File: config.mk
export PLATFORM = ihp-sg13g2
export DESIGN_NAME = sd_cmd_rx
export DESIGN_NICKNAME = d
export VERILOG_FILES = /design/src/rtl/sd_cmd_rx.sv
export SDC_FILE = /design/constraint.sdc
export NUM_CORES = 1
export LEC_CHECK = 0
export BUFFER_PORTS_ARGS = -buffer_cell sg13g2_buf_2
export CORE_MARGIN = 18
export CORE_UTILIZATION = 58
export CTS_BUF_LIST = sg13g2_buf_4
export CTS_CLUSTER_SIZE = 4
export DETAILED_ROUTE_END_ITERATION = 7
export GPL_TIMING_DRIVEN = 0
export MAX_ROUTING_LAYER = Metal4
export PLACE_DENSITY_LB_ADDON = 0.12
export SYNTH_ARGS = -nofsm -noshare
export SYNTH_HDL_FRONTEND = slang
export SYNTH_SLANG_ARGS = --single-unit
File: constraint.sdc
create_clock -name CLK -period 2.4 [get_ports CLK]
set_input_delay 0.48 -clock CLK [delete_from_list [all_inputs] [get_ports CLK]]
set_output_delay 0.48 -clock CLK [all_outputs]
set_load 0.01 [all_outputs]
File: src/rtl/sd_cmd_rx.sv
// SD CMD-line token receiver: hunts for a start bit, deserialises a 48-bit frame,
// checks CRC7 over the first 40 bits and reports fields, framing status and timeout.
module sd_cmd_rx #(
  parameter int unsigned TIMEOUT    = 64,
  parameter bit          EXP_TX_BIT = 1'b0
) (
  input  logic        CLK,
  input  logic        RST,
  input  logic        Enable,
  input  logic        CMD_IN,
  input  logic        Start,
  output logic        Busy,
  output logic        Done,
  output logic        Timeout,
  output logic        CRC_OK,
  output logic        FRAME_ERR,
  output logic [5:0]  RESP_INDEX,
  output logic [31:0] RESP_ARG,
  output logic [6:0]  CRC_RX
);

  localparam logic [8:0] TimeoutLim = 9'(TIMEOUT);

  typedef enum logic [1:0] {StIdle, StWaitStart, StRecv} state_e;

  state_e      state_q, state_d;
  logic [5:0]  bit_cnt_q, bit_cnt_d;
  logic [7:0]  to_cnt_q, to_cnt_d;
  logic [8:0]  to_inc;
  logic [6:0]  crc_q, crc_d;
  logic [38:0] field_q, field_d;
  logic [6:0]  crc_rx_q, crc_rx_d;
  logic        busy_q, done_q, done_d;
  logic        timeout_q, timeout_d;
  logic        crc_ok_q, crc_ok_d;
  logic        frame_err_q, frame_err_d;

  function automatic logic [6:0] crc7_step(input logic [6:0] crc, input logic b);
    logic fb;
    fb = b ^ crc[6];
    return {crc[5:0], 1'b0} ^ (fb ? 7'h09 : 7'h00);
  endfunction

  always_comb begin
    state_d     = state_q;
    bit_cnt_d   = bit_cnt_q;
    to_cnt_d    = to_cnt_q;
    crc_d       = crc_q;
    field_d     = field_q;
    crc_rx_d    = crc_rx_q;
    done_d      = 1'b0;
    timeout_d   = timeout_q;
    crc_ok_d    = crc_ok_q;
    frame_err_d = frame_err_q;
    to_inc      = {1'b0, to_cnt_q} + 9'd1;

    case (state_q)
      StIdle: begin
        if (Start) begin
          state_d     = StWaitStart;
          bit_cnt_d   = '0;
          to_cnt_d    = '0;
          crc_d       = '0;
          field_d     = '0;
          crc_rx_d    = '0;
          timeout_d   = 1'b0;
          crc_ok_d    = 1'b0;
          frame_err_d = 1'b0;
        end
      end
      StWaitStart: begin
        if (Enable) begin
          if (!CMD_IN) begin
            state_d   = StRecv;
            crc_d     = crc7_step(crc_q, 1'b0);
            bit_cnt_d = 6'd1;
          end else begin
            if (to_cnt_q != 8'hFF) to_cnt_d = to_inc[7:0];
            if (to_inc >= TimeoutLim) begin
              state_d   = StIdle;
              timeout_d = 1'b1;
              done_d    = 1'b1;
            end
          end
        end
      end
      StRecv: begin
        if (Enable) begin
          bit_cnt_d = bit_cnt_q + 6'd1;
          if (bit_cnt_q <= 6'd39) begin
            // tx bit, index and argument all flow through the CRC
            field_d = {field_q[37:0], CMD_IN};
            crc_d   = crc7_step(crc_q, CMD_IN);
          end else if (bit_cnt_q <= 6'd46) begin
            crc_rx_d = {crc_rx_q[5:0], CMD_IN};
          end else begin
            state_d     = StIdle;
            done_d      = 1'b1;
            crc_ok_d    = (crc_q == crc_rx_q);
            frame_err_d = (!CMD_IN) | (field_q[38] != EXP_TX_BIT);
          end
        end
      end
      default: state_d = StIdle;
    endcase
  end

  always_ff @(posedge CLK or posedge RST) begin
    if (RST) begin
      state_q     <= StIdle;
      bit_cnt_q   <= '0;
      to_cnt_q    <= '0;
      crc_q       <= '0;
      field_q     <= '0;
      crc_rx_q    <= '0;
      busy_q      <= 1'b0;
      done_q      <= 1'b0;
      timeout_q   <= 1'b0;
      crc_ok_q    <= 1'b0;
      frame_err_q <= 1'b0;
    end else begin
      state_q     <= state_d;
      bit_cnt_q   <= bit_cnt_d;
      to_cnt_q    <= to_cnt_d;
      crc_q       <= crc_d;
      field_q     <= field_d;
      crc_rx_q    <= crc_rx_d;
      busy_q      <= (state_d != StIdle);
      done_q      <= done_d;
      timeout_q   <= timeout_d;
      crc_ok_q    <= crc_ok_d;
      frame_err_q <= frame_err_d;
    end
  end

  assign Busy       = busy_q;
  assign Done       = done_q;
  assign Timeout    = timeout_q;
  assign CRC_OK     = crc_ok_q;
  assign FRAME_ERR  = frame_err_q;
  assign RESP_INDEX = field_q[37:32];
  assign RESP_ARG   = field_q[31:0];
  assign CRC_RX     = crc_rx_q;

endmodule

Word level (Yosys, flattened, before mapping)
Index checks and enable logic that the tools add are counted.
W data, S select, Z words.

storage, ports and cells
  word-level logic and storage cells = 102
  register bits after elaboration = 74
  bits of input ports = 5
  output and inout bits = 50

cells by class
  multiplexer cells = 54
  reduce and logical (&&, ||, !) cells = 13
  equal/unequal tests = 15
  add/sub/neg operators = 2
  $lt $le $gt $ge = 3
  bitwise gates (word level) = 4

operators with widths
  cell                   count
  $mux W39               3
  $pmux W39 S2           1
  $mux W7                8
  $mux W8                4
  $reduce_and A5 Y1      5
  $mux W6                4
  $ne A2 B2 Y1 const B   11
  $pmux W7 S3            1
  $pmux W6 S3            1
  $mux W1                16
  $pmux W8 S2            1
  $mux W2                7
  $pmux W7 S2            1
  $xor A7 B4 Y7          2
  $le A6 B6 Y1 const B   2
  $add A8 B1 Y9 const B  1
  $ge A9 B7 Y1 const B   1
  $mux W4                2
  $ne A8 B8 Y1 const B   1
  $pmux W1 S2            4
  $eq A7 B7 Y1           1
  $add A6 B1 Y6 const B  1
  $pmux W2 S3            1
  $reduce_and A6 Y1      1
  other kinds (9)        11

Logic depth before layout (Yosys ltp)
Gate-level depths: netlist of run 1.

  word-level depth = 7
  mapped depth = 7
  gate-level depth less buffers = 4

Worst setup path before layout of run 1
No wires, ideal clock.

  path kind = in2reg
  start = input Enable
  end = register crc_rx_q[1], in the netlist CRC_RX[1]
  data arrival time = 1.132 ns
  path buffers = 2
  setup time = 0.127 ns
  setup slack = 1.141 ns
  required time = 2.273 ns
  stages on the path = 6
  cell sequence = buf_8 nand3b_1 nor4_2 buf_8 nand2_1 o21ai_1

between the ends
  word-level cells in the longest chain between the ends = 2

RTL lines
  item                         RTL line  source
  from (decl)                  9         input logic Enable,
  $ne A2 B2 Y1 (no line)       --
  $reduce_and A5 Y1 (no line)  --
  to (signal assigned)         127       crc_rx_q <= crc_rx_d;
  to (decl)                    32        logic [6:0] crc_rx_q, crc_rx_d;

Every way passes these cells.
A chain may end at the register's enable or synchronous reset.

Worst setup path in the final report of run 1
  start = register bit_cnt_q[3]
  end = register field_q[15]

between the ends
  word-level cells in the longest chain between the ends = 3

RTL lines
  item                         RTL line  source
  from (decl)                  27        logic [5:0] bit_cnt_q, bit_cnt_d;
  from (signal assigned)       123       bit_cnt_q <= bit_cnt_d;
  $le A6 B6 Y1                 90        if (bit_cnt_q <= 6'd39) begin
  $ne A2 B2 Y1 (no line)       --
  $reduce_and A4 Y1 (no line)  --
  to (signal assigned)         126       field_q <= field_d;
  to (decl)                    31        logic [38:0] field_q, field_d;

Every way passes these cells.

==> results.txt, run 1 <==
# Max-Cap Violations - 0
DP Cell Count - 506
area grow syn2layout - 14.39%
final core utilization - 67.62%
Nets - 530
clk slew on worst S/H paths - 40 ps
Final ANT Viol Nets - 0
Starting Density - 59.11%
Tot GR Track Use - 11.45%
I/O pin count - 55
first-pass GRT wire length - 19150 um
Clk pwr share - 18.0%
startpoint types - flop
Tap Count - 0
area of the die - 20580 um^2
skew final - 4.435 ps
via count - 3043
share of layout cells above drive strength 1 - 17.39%
Post-Route WL - 11740 um
Slew headroom - 86.46%
initial antenna violation count - 0
endpoints failing setup - 0
Max Slew Vio Count - 0
chip height - 143.5 um
part of the cycle the worst path needs - 63.77%
final hold violation count - 0
power per cell area - 397.7 nW/um^2
pre-CTS setup slack - 648.4 ps
Period minus WS final - 1530 ps
post-synthesis simple-gate area fraction - 15.66%
worst vdd ir - 4.012 mV
Cells after Synth - 425
Inserted Diodes - 0
CP arrival - 1700 ps
crit-path max FO - 8
Core Rows - 28
post-synthesis mux area share - 0.8128%
most frequent cells in the layout - o21ai_1 (82), dfrbpq_1 (74), buf_1 (68), nand2_1 (66), buf_2 (62)
RePlAce Congestion - 0.5978
H-tree depth - 4
final global-route overflow total - 0
number of port buffers - 53
failing checks - max-fanout violations
crit path cell chain - o21ai_1 > nand3_1 > a21oi_2 > buf_8 > buf_1 > buf_8 > buf_1 > o21ai_1
hpwl dp - 8725 um
Sw Pwr - 0.7145 mW
PostCTS Resize Cnt - 0
CTS root buffer - buf_4
post-CTS setup buffers - 0
DR DRC count - 0
CTS tree - done
Syn. warnings - 1
CP required - 2570 ps
CTS Buf Count - 17
Peak Freq - 653.4 MHz
routed len/inst - 22.20 um
Hold Path Class - reg -> reg
Seq pwr share - 61.3%
main combinational cell family by area after synthesis - simple AND/OR/NAND/NOR gates
Vias/cell - 5.752
Worst-Margin Slew - 339.5 ps
Crit-path slowest cell - dfrbpq_1
Synth Net Count - 430
largest net degree at the start of global routing - 17
WS Path Type - reg -> reg
xor/xnor share of the synthesized area - 1.951%
status - finished, violations left
DRT iter0 DRCs - 178
crit end category - flop
Post-Syn Area - 6697 um^2
sw frac - 23.45%
Clock Sinks - 74
die span in x - 143.5 um
Comb power frac - 20.7%
Leakage - 266.3 nW
Skew-Pair Late Insertion Delay - 290 ps
RSZ-0062 raised after global routing - false
Hold Buf Count CTS - 0
Crit path largest cell delay - 230 ps
Pint - 2.332 mW
worst hold slack - 291.3 ps
Yosys reg bits - 74
post-synthesis sequential area ratio - 54.13%
max-fanout violation count - 1
First-pass DRT Iterations - 4
vias in the first global route - 3042
placeable core area - 11330 um^2
post-synthesis compound-gate area fraction - 15.09%
Synth Area per Inst - 15.76 um^2
leading cell type in the layout, fill and taps excluded - o21ai_1
Cell Count, Final, Fillers Out - 529
Synth cell types - 30
post-route setup slack - 869.6 ps
CTS max path bufs - 2
-- state kept, by name, indices dropped and copies added, names as in the netlist --
name and count:
CRC_OK 1, CRC_RX 7, bit_cnt_q 6, to_cnt_q 8
Timeout 1, Busy 1, FRAME_ERR 1, crc_q 7
Done 1, field_q 39, state_q 2
-- cell usage after synthesis --
| cell | number | area (um^2) |
|---|---|---|
| nor2_1 | 6 | 43.55 |
| nand4_1 | 4 | 43.55 |
| nor4_1 | 3 | 32.66 |
| nor3_1 | 5 | 45.36 |
| nand3_1 | 8 | 72.58 |
| o21ai_1 | 82 | 743.9 |
| a21o_1 | 10 | 127.0 |
| nand2b_2 | 1 | 14.52 |
| a21oi_1 | 11 | 99.79 |
| nor4_2 | 1 | 21.77 |
| nand3b_1 | 5 | 63.50 |
| dfrbpq_1 | 74 | 3625 |
| buf_8 | 5 | 117.9 |
| nand2b_1 | 8 | 72.58 |
| buf_2 | 9 | 81.65 |
| and4_1 | 3 | 43.55 |
| and2_1 | 3 | 27.22 |
| nor2_2 | 2 | 21.77 |
| a21oi_2 | 1 | 14.52 |
| or2_1 | 2 | 18.14 |
| and3_1 | 1 | 12.70 |
| nand2_1 | 66 | 479.0 |
| mux2_1 | 3 | 54.43 |
| xnor2_1 | 9 | 130.6 |
| buf_1 | 40 | 290.3 |
| a221oi_1 | 1 | 14.52 |
| a22oi_1 | 1 | 10.85 |
| nor2b_1 | 4 | 36.29 |
| buf_4 | 3 | 43.55 |
| inv_1 | 54 | 293.9 |
-- per-stage QoR --
stage	TNS (ps)	power, mW	area, um^2
finish	0	3.047	7660
global placement	-5755	2.460	7178
floorplan	0	2.328	6697
global route	0	3.183	7660
CTS	0	3.055	7660
detailed placement	0	2.512	7381
-- worst paths after layout --
path | from | endpoint | slack [ps] | cells after the start
worst max register to register | bit_cnt_q[3] | field_q[15] | 870 | 8
worst min-delay path | Timeout | Timeout | 290 | 2
worst max-delay path | bit_cnt_q[3] | field_q[15] | 870 | 8
max in group asynchronous | RST | bit_cnt_q[2] | 1190 | 5
worst min register to register | Timeout | Timeout | 290 | 2
min in group asynchronous | RST | field_q[35] | 620 | 3
-- critical path: cells and delay by family (launching register included) --
kind / cells / cell delay, ps
buffers and inverters: 4 / 560
AO/OA/AOI/OAI: 3 / 450
flip-flops: 1 / 230
AND/OR/NAND/NOR: 1 / 160
-- cell families after synthesis --
logic type / count (synthesis)
multiplexers: 3
AND/OR/NAND/NOR: 122
XOR/XNOR: 9
flip-flops: 74
AO/OA/AOI/OAI: 106
buffers and inverters: 111
-- per-layer routing --
metal | vias up | wire (um) | part of all wire (%) | track usage [%]
Metal1 | 1609 | - | - | -
Metal2 | 1388 | 6419 | 55 | 21.76
Metal3 | 46 | 5064 | 43 | 12.16
Metal4 | 0 | 259 | 2.2 | 0.2051
Metal5 | - | 0 | 0 | -
-- power groups by stage --
| stage | clock (mW) | combinational (mW) | sequential [mW] |
|---|---|---|---|
| 3_3_place_gp | 0 | 0.567 | 1.89 |
| 2_1_floorplan | 0 | 0.450 | 1.88 |
| 6_report | 0.549 | 0.629 | 1.87 |
| 3_5_place_dp | 0 | 0.622 | 1.89 |
| 4_1_cts | 0.561 | 0.626 | 1.87 |
| 5_1_grt | 0.613 | 0.691 | 1.88 |
-- layout make-up --
cell class	instances	area, um^2
Clock buffer	17	246.8
Sequential cell	74	3625
Buffer	57	533.4
Clock inverter	6	32.66
Fill cell	582	3669
Timing Repair Buffer	81	684.0
Inverter	54	293.9
Multi-Input combinational cell	240	2244
Power figures use the tool's default switching activity.
==> inputs of run 2 (changes only) <==
CORE_UTILIZATION = 53   (was 58)
clock period = 1.28 ns   (was 2.4 ns; I/O delays follow)
==> run 2 against run 1 <==
Effect of this change:
- the flow still finishes with violations (max-fanout violations)
- routed wire length increased by 1.3%
- global-route usage down 0.81 points
- via count is 0.53% higher
- critical endpoint is now crc_q[2]
- largest cell class unchanged
- first-iteration DRC count fell by 26%
- sequential share of layout area shrank 1.8 points
==> results.txt, run 2 (synthesis results as in run 1) <==
status - finished, violations left
failing checks - max-fanout violations
final hold violation count - 0 (unchanged)
clk slew on worst S/H paths - 40 ps (about the same)
endpoints failing setup - 0 (unchanged)
CTS Buf Count - 17 (unchanged)
most frequent cells in the layout - o21ai_1 (82), dfrbpq_1 (70), buf_1 (69), buf_2 (65), nand2_1 (64)
area grow syn2layout - 19.15%
Inserted Diodes - 0 (unchanged)
First-pass DRT Iterations - 6 (+2)
DR DRC count - 0 (unchanged)
number of flip-flops in the largest register - 39 (unchanged)
vias in the first global route - 3091 (+1.6%)
pre-CTS setup slack - -280.5 ps (-929.0 ps)
CP arrival - 1370 ps (-330 ps)
reg2reg path depth - 9 (+1)
WS Path Type - reg -> reg
Hold Path Class - in -> reg
Slew headroom - 88.29% (+1.8 points)
die span in x - 148.4 um (+3.5%)
share of layout cells above drive strength 1 - 21.76% (+4.4 points)
Clock Sinks - 74 (unchanged)
Area after DPL - 7383 um^2 (about the same)
CTS tree - done
hpwl dp - 8601 um (-1.4%)
largest net degree at the start of global routing - 17 (unchanged)
final global-route overflow total - 0 (unchanged)
CTS root buffer - buf_4
total power - 5.898 mW (+94%)
CTS max path bufs - 2 (unchanged)
CP required - 1440 ps (-1130 ps)
number of port buffers - 53 (unchanged)
Worst Hold Launch - CMD_IN
power per cell area - 739.1 nW/um^2 (+86%)
DRT iter0 DRCs - 132 (-26%)
r2r startpoint - state_q[1]
Cell Count, Final, Fillers Out - 547 (+3.4%)
Vias/cell - 5.592 (-2.8%)
post-route cell area - 7980 um^2 (+4.2%)
part of the cycle the worst path needs - 94.57% (+31 points)
biggest regs - field_q: 39 flops, to_cnt_q: 8 flops
# Max-Cap Violations - 0 (unchanged)
skew final - 4.549 ps (+0.1138 ps)
first-pass GRT wire length - 19220 um (+0.33%)
initial antenna violation count - 0 (unchanged)
Biggest register - field_q
Starting Density - 54.62% (-4.5 points)
DP Cell Count - 506 (unchanged)
Final ANT Viol Nets - 0 (unchanged)
Skew-Pair Late Insertion Delay - 290 ps (about the same)
Leakage - 309.5 nW (+16%)
Max Slew Vio Count - 0 (unchanged)
RePlAce Congestion - 0.6015 (+0.62%)
Filler Cells Inserted - 647 (+11%)
post-route setup slack - 69.49 ps (-800.1 ps)
hold depth - 3 (+1)
routed len/inst - 21.75 um (-2.0%)
hold endpoint - CRC_RX[0]
reg2reg end - crc_q[2]
crit-path max FO - 8 (unchanged)
H-tree depth - 4 (unchanged)
Tot GR Track Use - 10.64% (-0.81 points)
Peak Freq - 826.1 MHz (+26%)
crit end category - flop
leading cell type in the layout, fill and taps excluded - o21ai_1
via count - 3059 (+0.53%)
flop-to-flop setup slack - 70 ps (-800 ps)
area of the die - 22030 um^2 (+7.0%)
I/O pin count - 55 (unchanged)
Period minus WS final - 1211 ps (-319.9 ps)
chip height - 148.4 um (+3.5%)
Worst-Margin Slew - 293.6 ps (-45.88 ps)
Nets - 548 (+3.4%)
worst vdd ir - 9.719 mV (+140%)
startpoint types - flop
Tap Count - 0 (unchanged)
Post-Route WL - 11900 um (+1.3%)
Core Rows - 29 (+3.6%)
max-fanout violation count - 1 (unchanged)
placeable core area - 12260 um^2 (+8.2%)
-- run 2: cell count changes in the layout (fill, tap and decap cells not counted), moves of 2 or more --
| cell | before | now |
|---|---|---|
| buf_2 | 62 | 65 |
| buf_4 | 20 | 29 |
| buf_8 | 5 | 10 |
| dfrbpq_1 | 74 | 70 |
| dfrbpq_2 | 0 | 4 |
| nand2_1 | 66 | 64 |
| nand2_2 | 0 | 2 |
-- run 2: power breakdown --
part | total, mW | internal (mW) | switching [mW]
Sequential | 3.51 | 3.39 | 0.121
Clock | 1.02 | 0.497 | 0.521
Combinational | 1.37 | 0.653 | 0.718
-- run 2: worst max path at each step --
stage / to / cells after the start / slack (ps) / startpoint
after floorplan: Busy / 1 / 170 / RST
after global placement: CRC_RX[2] / 2 / -170 / RST
after detailed placement: field_q[15] / 9 / -280 / Enable
after CTS: crc_q[6] / 9 / 10 / state_q[1]
after global routing: field_q[26] / 9 / -4 / state_q[1]
final: crc_q[2] / 9 / 70 / state_q[1]
-- run 2: cell type report --
type / instances / area, um^2 / area share, %
repair buffers: 99 / 952.6 / 11.94
flip-flops and latches: 74 / 3632 / 45.52
clock inverters: 6 / 32.66 / 0.4093
clock buffers: 17 / 246.8 / 3.092
multi-input cells: 240 / 2272 / 28.47
plain buffers: 57 / 547.9 / 6.867
inverters: 54 / 295.7 / 3.706
-- run 2: critical path, cell delays in order (launching register included) --
cell,delay (ps)
dfrbpq_2,200
buf_8,70
buf_4,100
mux2_1,160
a22oi_1,100
buf_4,120
buf_4,110
nor2_2,50
buf_1,90
o21ai_1,80
-- run 2: per-stage QoR --
stage | setup TNS [ps] | hold slack (ps) | util (%)
2_1_floorplan | 0 | 270.1 | -
3_3_place_gp | -11120 | 278.6 | 58.56
3_5_place_dp | -7675 | 282.5 | 60.22
4_1_cts | 0 | 200.7 | 63.42
5_1_grt | -6.133 | 204.3 | 65.09
6_report | 0 | 225.9 | 65.09
-- run 2: layer usage --
metal,vias up,global-route usage (%),wire length [um]
Metal1,1642,-,-
Metal2,1358,20.07,6623
Metal3,59,11.56,5010
Metal4,0,0,261
Metal5,-,-,0
-- run 2: what timing repair did --
action                     4_1_cts  5_1_grt
setup endpoints to repair       59       55
hold buffers                     0        0
gates cloned                     0        0
pin swaps                        4        5
gates resized for setup         14       29
setup buffers                   10       10
==> inputs of run 3 (changes only) <==
BUFFER_PORTS_ARGS = unset   (was -buffer_cell sg13g2_buf_2)
CORE_UTILIZATION = 55   (was 53)
DONT_BUFFER_PORTS = 1   (was unset)
==> run 3 against run 2 <==
Effect of this change:
- the flow still finishes with violations (max-fanout violations)
- clock power about the same
- sequential power about the same
- non-clock buffer count down 60
- global-route usage down 0.27 points
- final cell count down 11%
- sequential share of layout area up 3.8 points
- hold slack worse by 160 ps
- clock skew up 4.5 ps
- clock-buffer cell count unchanged
- critical path type unchanged
==> results.txt, run 3 (synthesis results as in run 1) <==
biggest regs - field_q: 39 flops, to_cnt_q: 8 flops
Biggest register - field_q
clk slew on worst S/H paths - 40 ps (about the same)
I/O pin count - 55 (unchanged)
reg2reg end - field_q[7]
Hold Path Class - in -> reg
vias in the first global route - 2835 (-8.3%)
max-fanout violation count - 1 (unchanged)
final core utilization - 63.35% (-1.7 points)
CP Launch Point - bit_cnt_q[3]
routed len/inst - 23.73 um (+9.1%)
share of layout cells above drive strength 1 - 12.53% (-9.2 points)
Post-Route WL - 11560 um (-2.9%)
worst setup path endpoint - field_q[7]
Starting Density - 57.56% (+2.9 points)
Tot GR Track Use - 10.37% (-0.27 points)
final global-route overflow total - 0 (unchanged)
Core Rows - 28 (-3.4%)
Leakage - 303.1 nW (-2.1%)
via count - 2859 (-6.5%)
area grow syn2layout - 10.05%
area of the die - 21420 um^2 (-2.8%)
CTS Buf Count - 17 (unchanged)
crit-path max FO - 8 (unchanged)
GRT Metal3 Usage - 11.13% (-0.43 points)
CP arrival - 1380 ps (about the same)
Skew-Pair Late Insertion Delay - 290 ps (about the same)
CTS root buffer - buf_4
die span in x - 146.3 um (-1.4%)
status - finished, violations left
H-tree depth - 4 (unchanged)
Setup TNS - 0 ps (unchanged)
Metal2 global-route usage - 19.62% (-0.45 points)
Nets - 488 (-11%)
WS Path Type - reg -> reg
Inserted Diodes - 0 (unchanged)
Max Slew Vio Count - 0 (unchanged)
failing checks - max-fanout violations
Filler Cells Inserted - 599 (-7.4%)
r2r startpoint - bit_cnt_q[3]
Worst-Margin Slew - 332.1 ps (+38.54 ps)
most frequent cells in the layout - o21ai_1 (82), dfrbpq_1 (70), nand2_1 (66), buf_1 (63), inv_1 (59)
Metal4 Use GR - 0.1081% (+0.11 points)
initial antenna violation count - 0 (unchanged)
flop-to-flop setup slack - 60 ps (about the same)
RePlAce Congestion - 0.6131 (+1.9%)
placeable core area - 11630 um^2 (-5.1%)
skew final - 9.097 ps (+4.548 ps)
CTS tree - done
power per cell area - 783.9 nW/um^2 (+6.1%)
hpwl dp - 8652 um (+0.60%)
First-pass DRT Iterations - 4 (-2)
Clock Sinks - 74 (unchanged)
first-pass GRT wire length - 17990 um (-6.4%)
# Max-Cap Violations - 0 (unchanged)
final hold violation count - 0 (unchanged)
Peak Freq - 821.8 MHz (-0.52%)
chip height - 146.3 um (-1.4%)
Slew headroom - 86.75% (-1.5 points)
gr busiest metal - Metal2
DRT iter0 DRCs - 208 (+58%)
Tap Count - 0 (unchanged)
number of port buffers - 0 (-100%)
Hold Buf Count CTS - 0 (unchanged)
crit end category - flop
CP required - 1440 ps (about the same)
startpoint types - flop
Area after DPL - 6909 um^2 (-6.4%)
Period minus WS final - 1217 ps (+6.294 ps)
leading cell type in the layout, fill and taps excluded - o21ai_1
DR DRC count - 0 (unchanged)
endpoints failing setup - 0 (unchanged)
part of the cycle the worst path needs - 95.06% (+0.49 points)
RSZ-0062 raised after global routing - false
worst vdd ir - 4.918 mV (-49%)
Vias/cell - 5.871 (+5.0%)
largest net degree at the start of global routing - 17 (unchanged)
post-route cell area - 7370 um^2 (-7.6%)
CTS max path bufs - 2 (unchanged)
reg2reg path depth - 8 (-1)
number of flip-flops in the largest register - 39 (unchanged)
Final ANT Viol Nets - 0 (unchanged)
-- run 3: cell count changes in the layout (fill, tap and decap cells not counted), sizes merged --
cell | before | now
buf | 173 | 113
-- run 3: worst max-delay path, stage by stage (launching register included) --
cell and delay, ps:
dfrbpq_2 220, o21ai_1 160, nand3_1 140, a21oi_2 110, buf_8 100, buf_4 110
buf_8 80, buf_2 110, o21ai_1 80
-- run 3: worst min-delay path by stage --
stage                           start           to  slack, ps  cells past startpoint
after floorplan            field_q[9]  field_q[10]        270                      2
after global placement     field_q[3]   field_q[4]        280                      2
after detailed placement  field_q[14]  field_q[15]        280                      2
after CTS                      CMD_IN    CRC_RX[0]         60                      2
after global routing           CMD_IN    CRC_RX[0]         50                      2
final                          CMD_IN   field_q[0]         60                      2
-- run 3: cell type report --
| type | count | area (um^2) | area share [%] |
|---|---|---|---|
| multi-input combinational | 240 | 2250 | 30.53 |
| clock inverter | 6 | 32.66 | 0.4431 |
| clock buffer | 17 | 246.8 | 3.348 |
| inverter | 54 | 295.7 | 4.013 |
| sequential | 74 | 3632 | 49.29 |
| timing repair buffer | 39 | 373.8 | 5.071 |
| buffer | 57 | 538.9 | 7.312 |
-- run 3: stage by stage --
stage / instances / hold slack, ps / setup WS [ps] / total power, mW
after CTS: 483 / 56.96 / 1.297 / 5.744
after detailed placement: 454 / 284.8 / -251.5 / 4.680
after global placement: 425 / 277.6 / -93.70 / 4.581
after global routing: 487 / 46.56 / 1.462 / 6.030
after floorplan: 425 / 270.1 / 173.3 / 4.359
final: 487 / 62.94 / 63.20 / 5.778
-- run 3: power by group --
group	internal, mW	total (mW)	switching [mW]
Combinational	0.561	1.24	0.675
Clock	0.497	1.03	0.528
Sequential	3.39	3.52	0.127
Total	4.45	5.78	1.33
-- run 3: timing repair --
item | in CTS | in global routing
setup endpoints to repair | 60 | 48
setup buffers | 6 | 5
gates resized for setup | 13 | 19
pin swaps | 5 | 4
hold endpoints to repair | 0 | 0
-- run 3: metal layers --
layer	wire (um)	vias up
Metal1	-	1520
Metal2	6337	1275
Metal4	344	0
Metal5	0	-
Metal3	4873	64
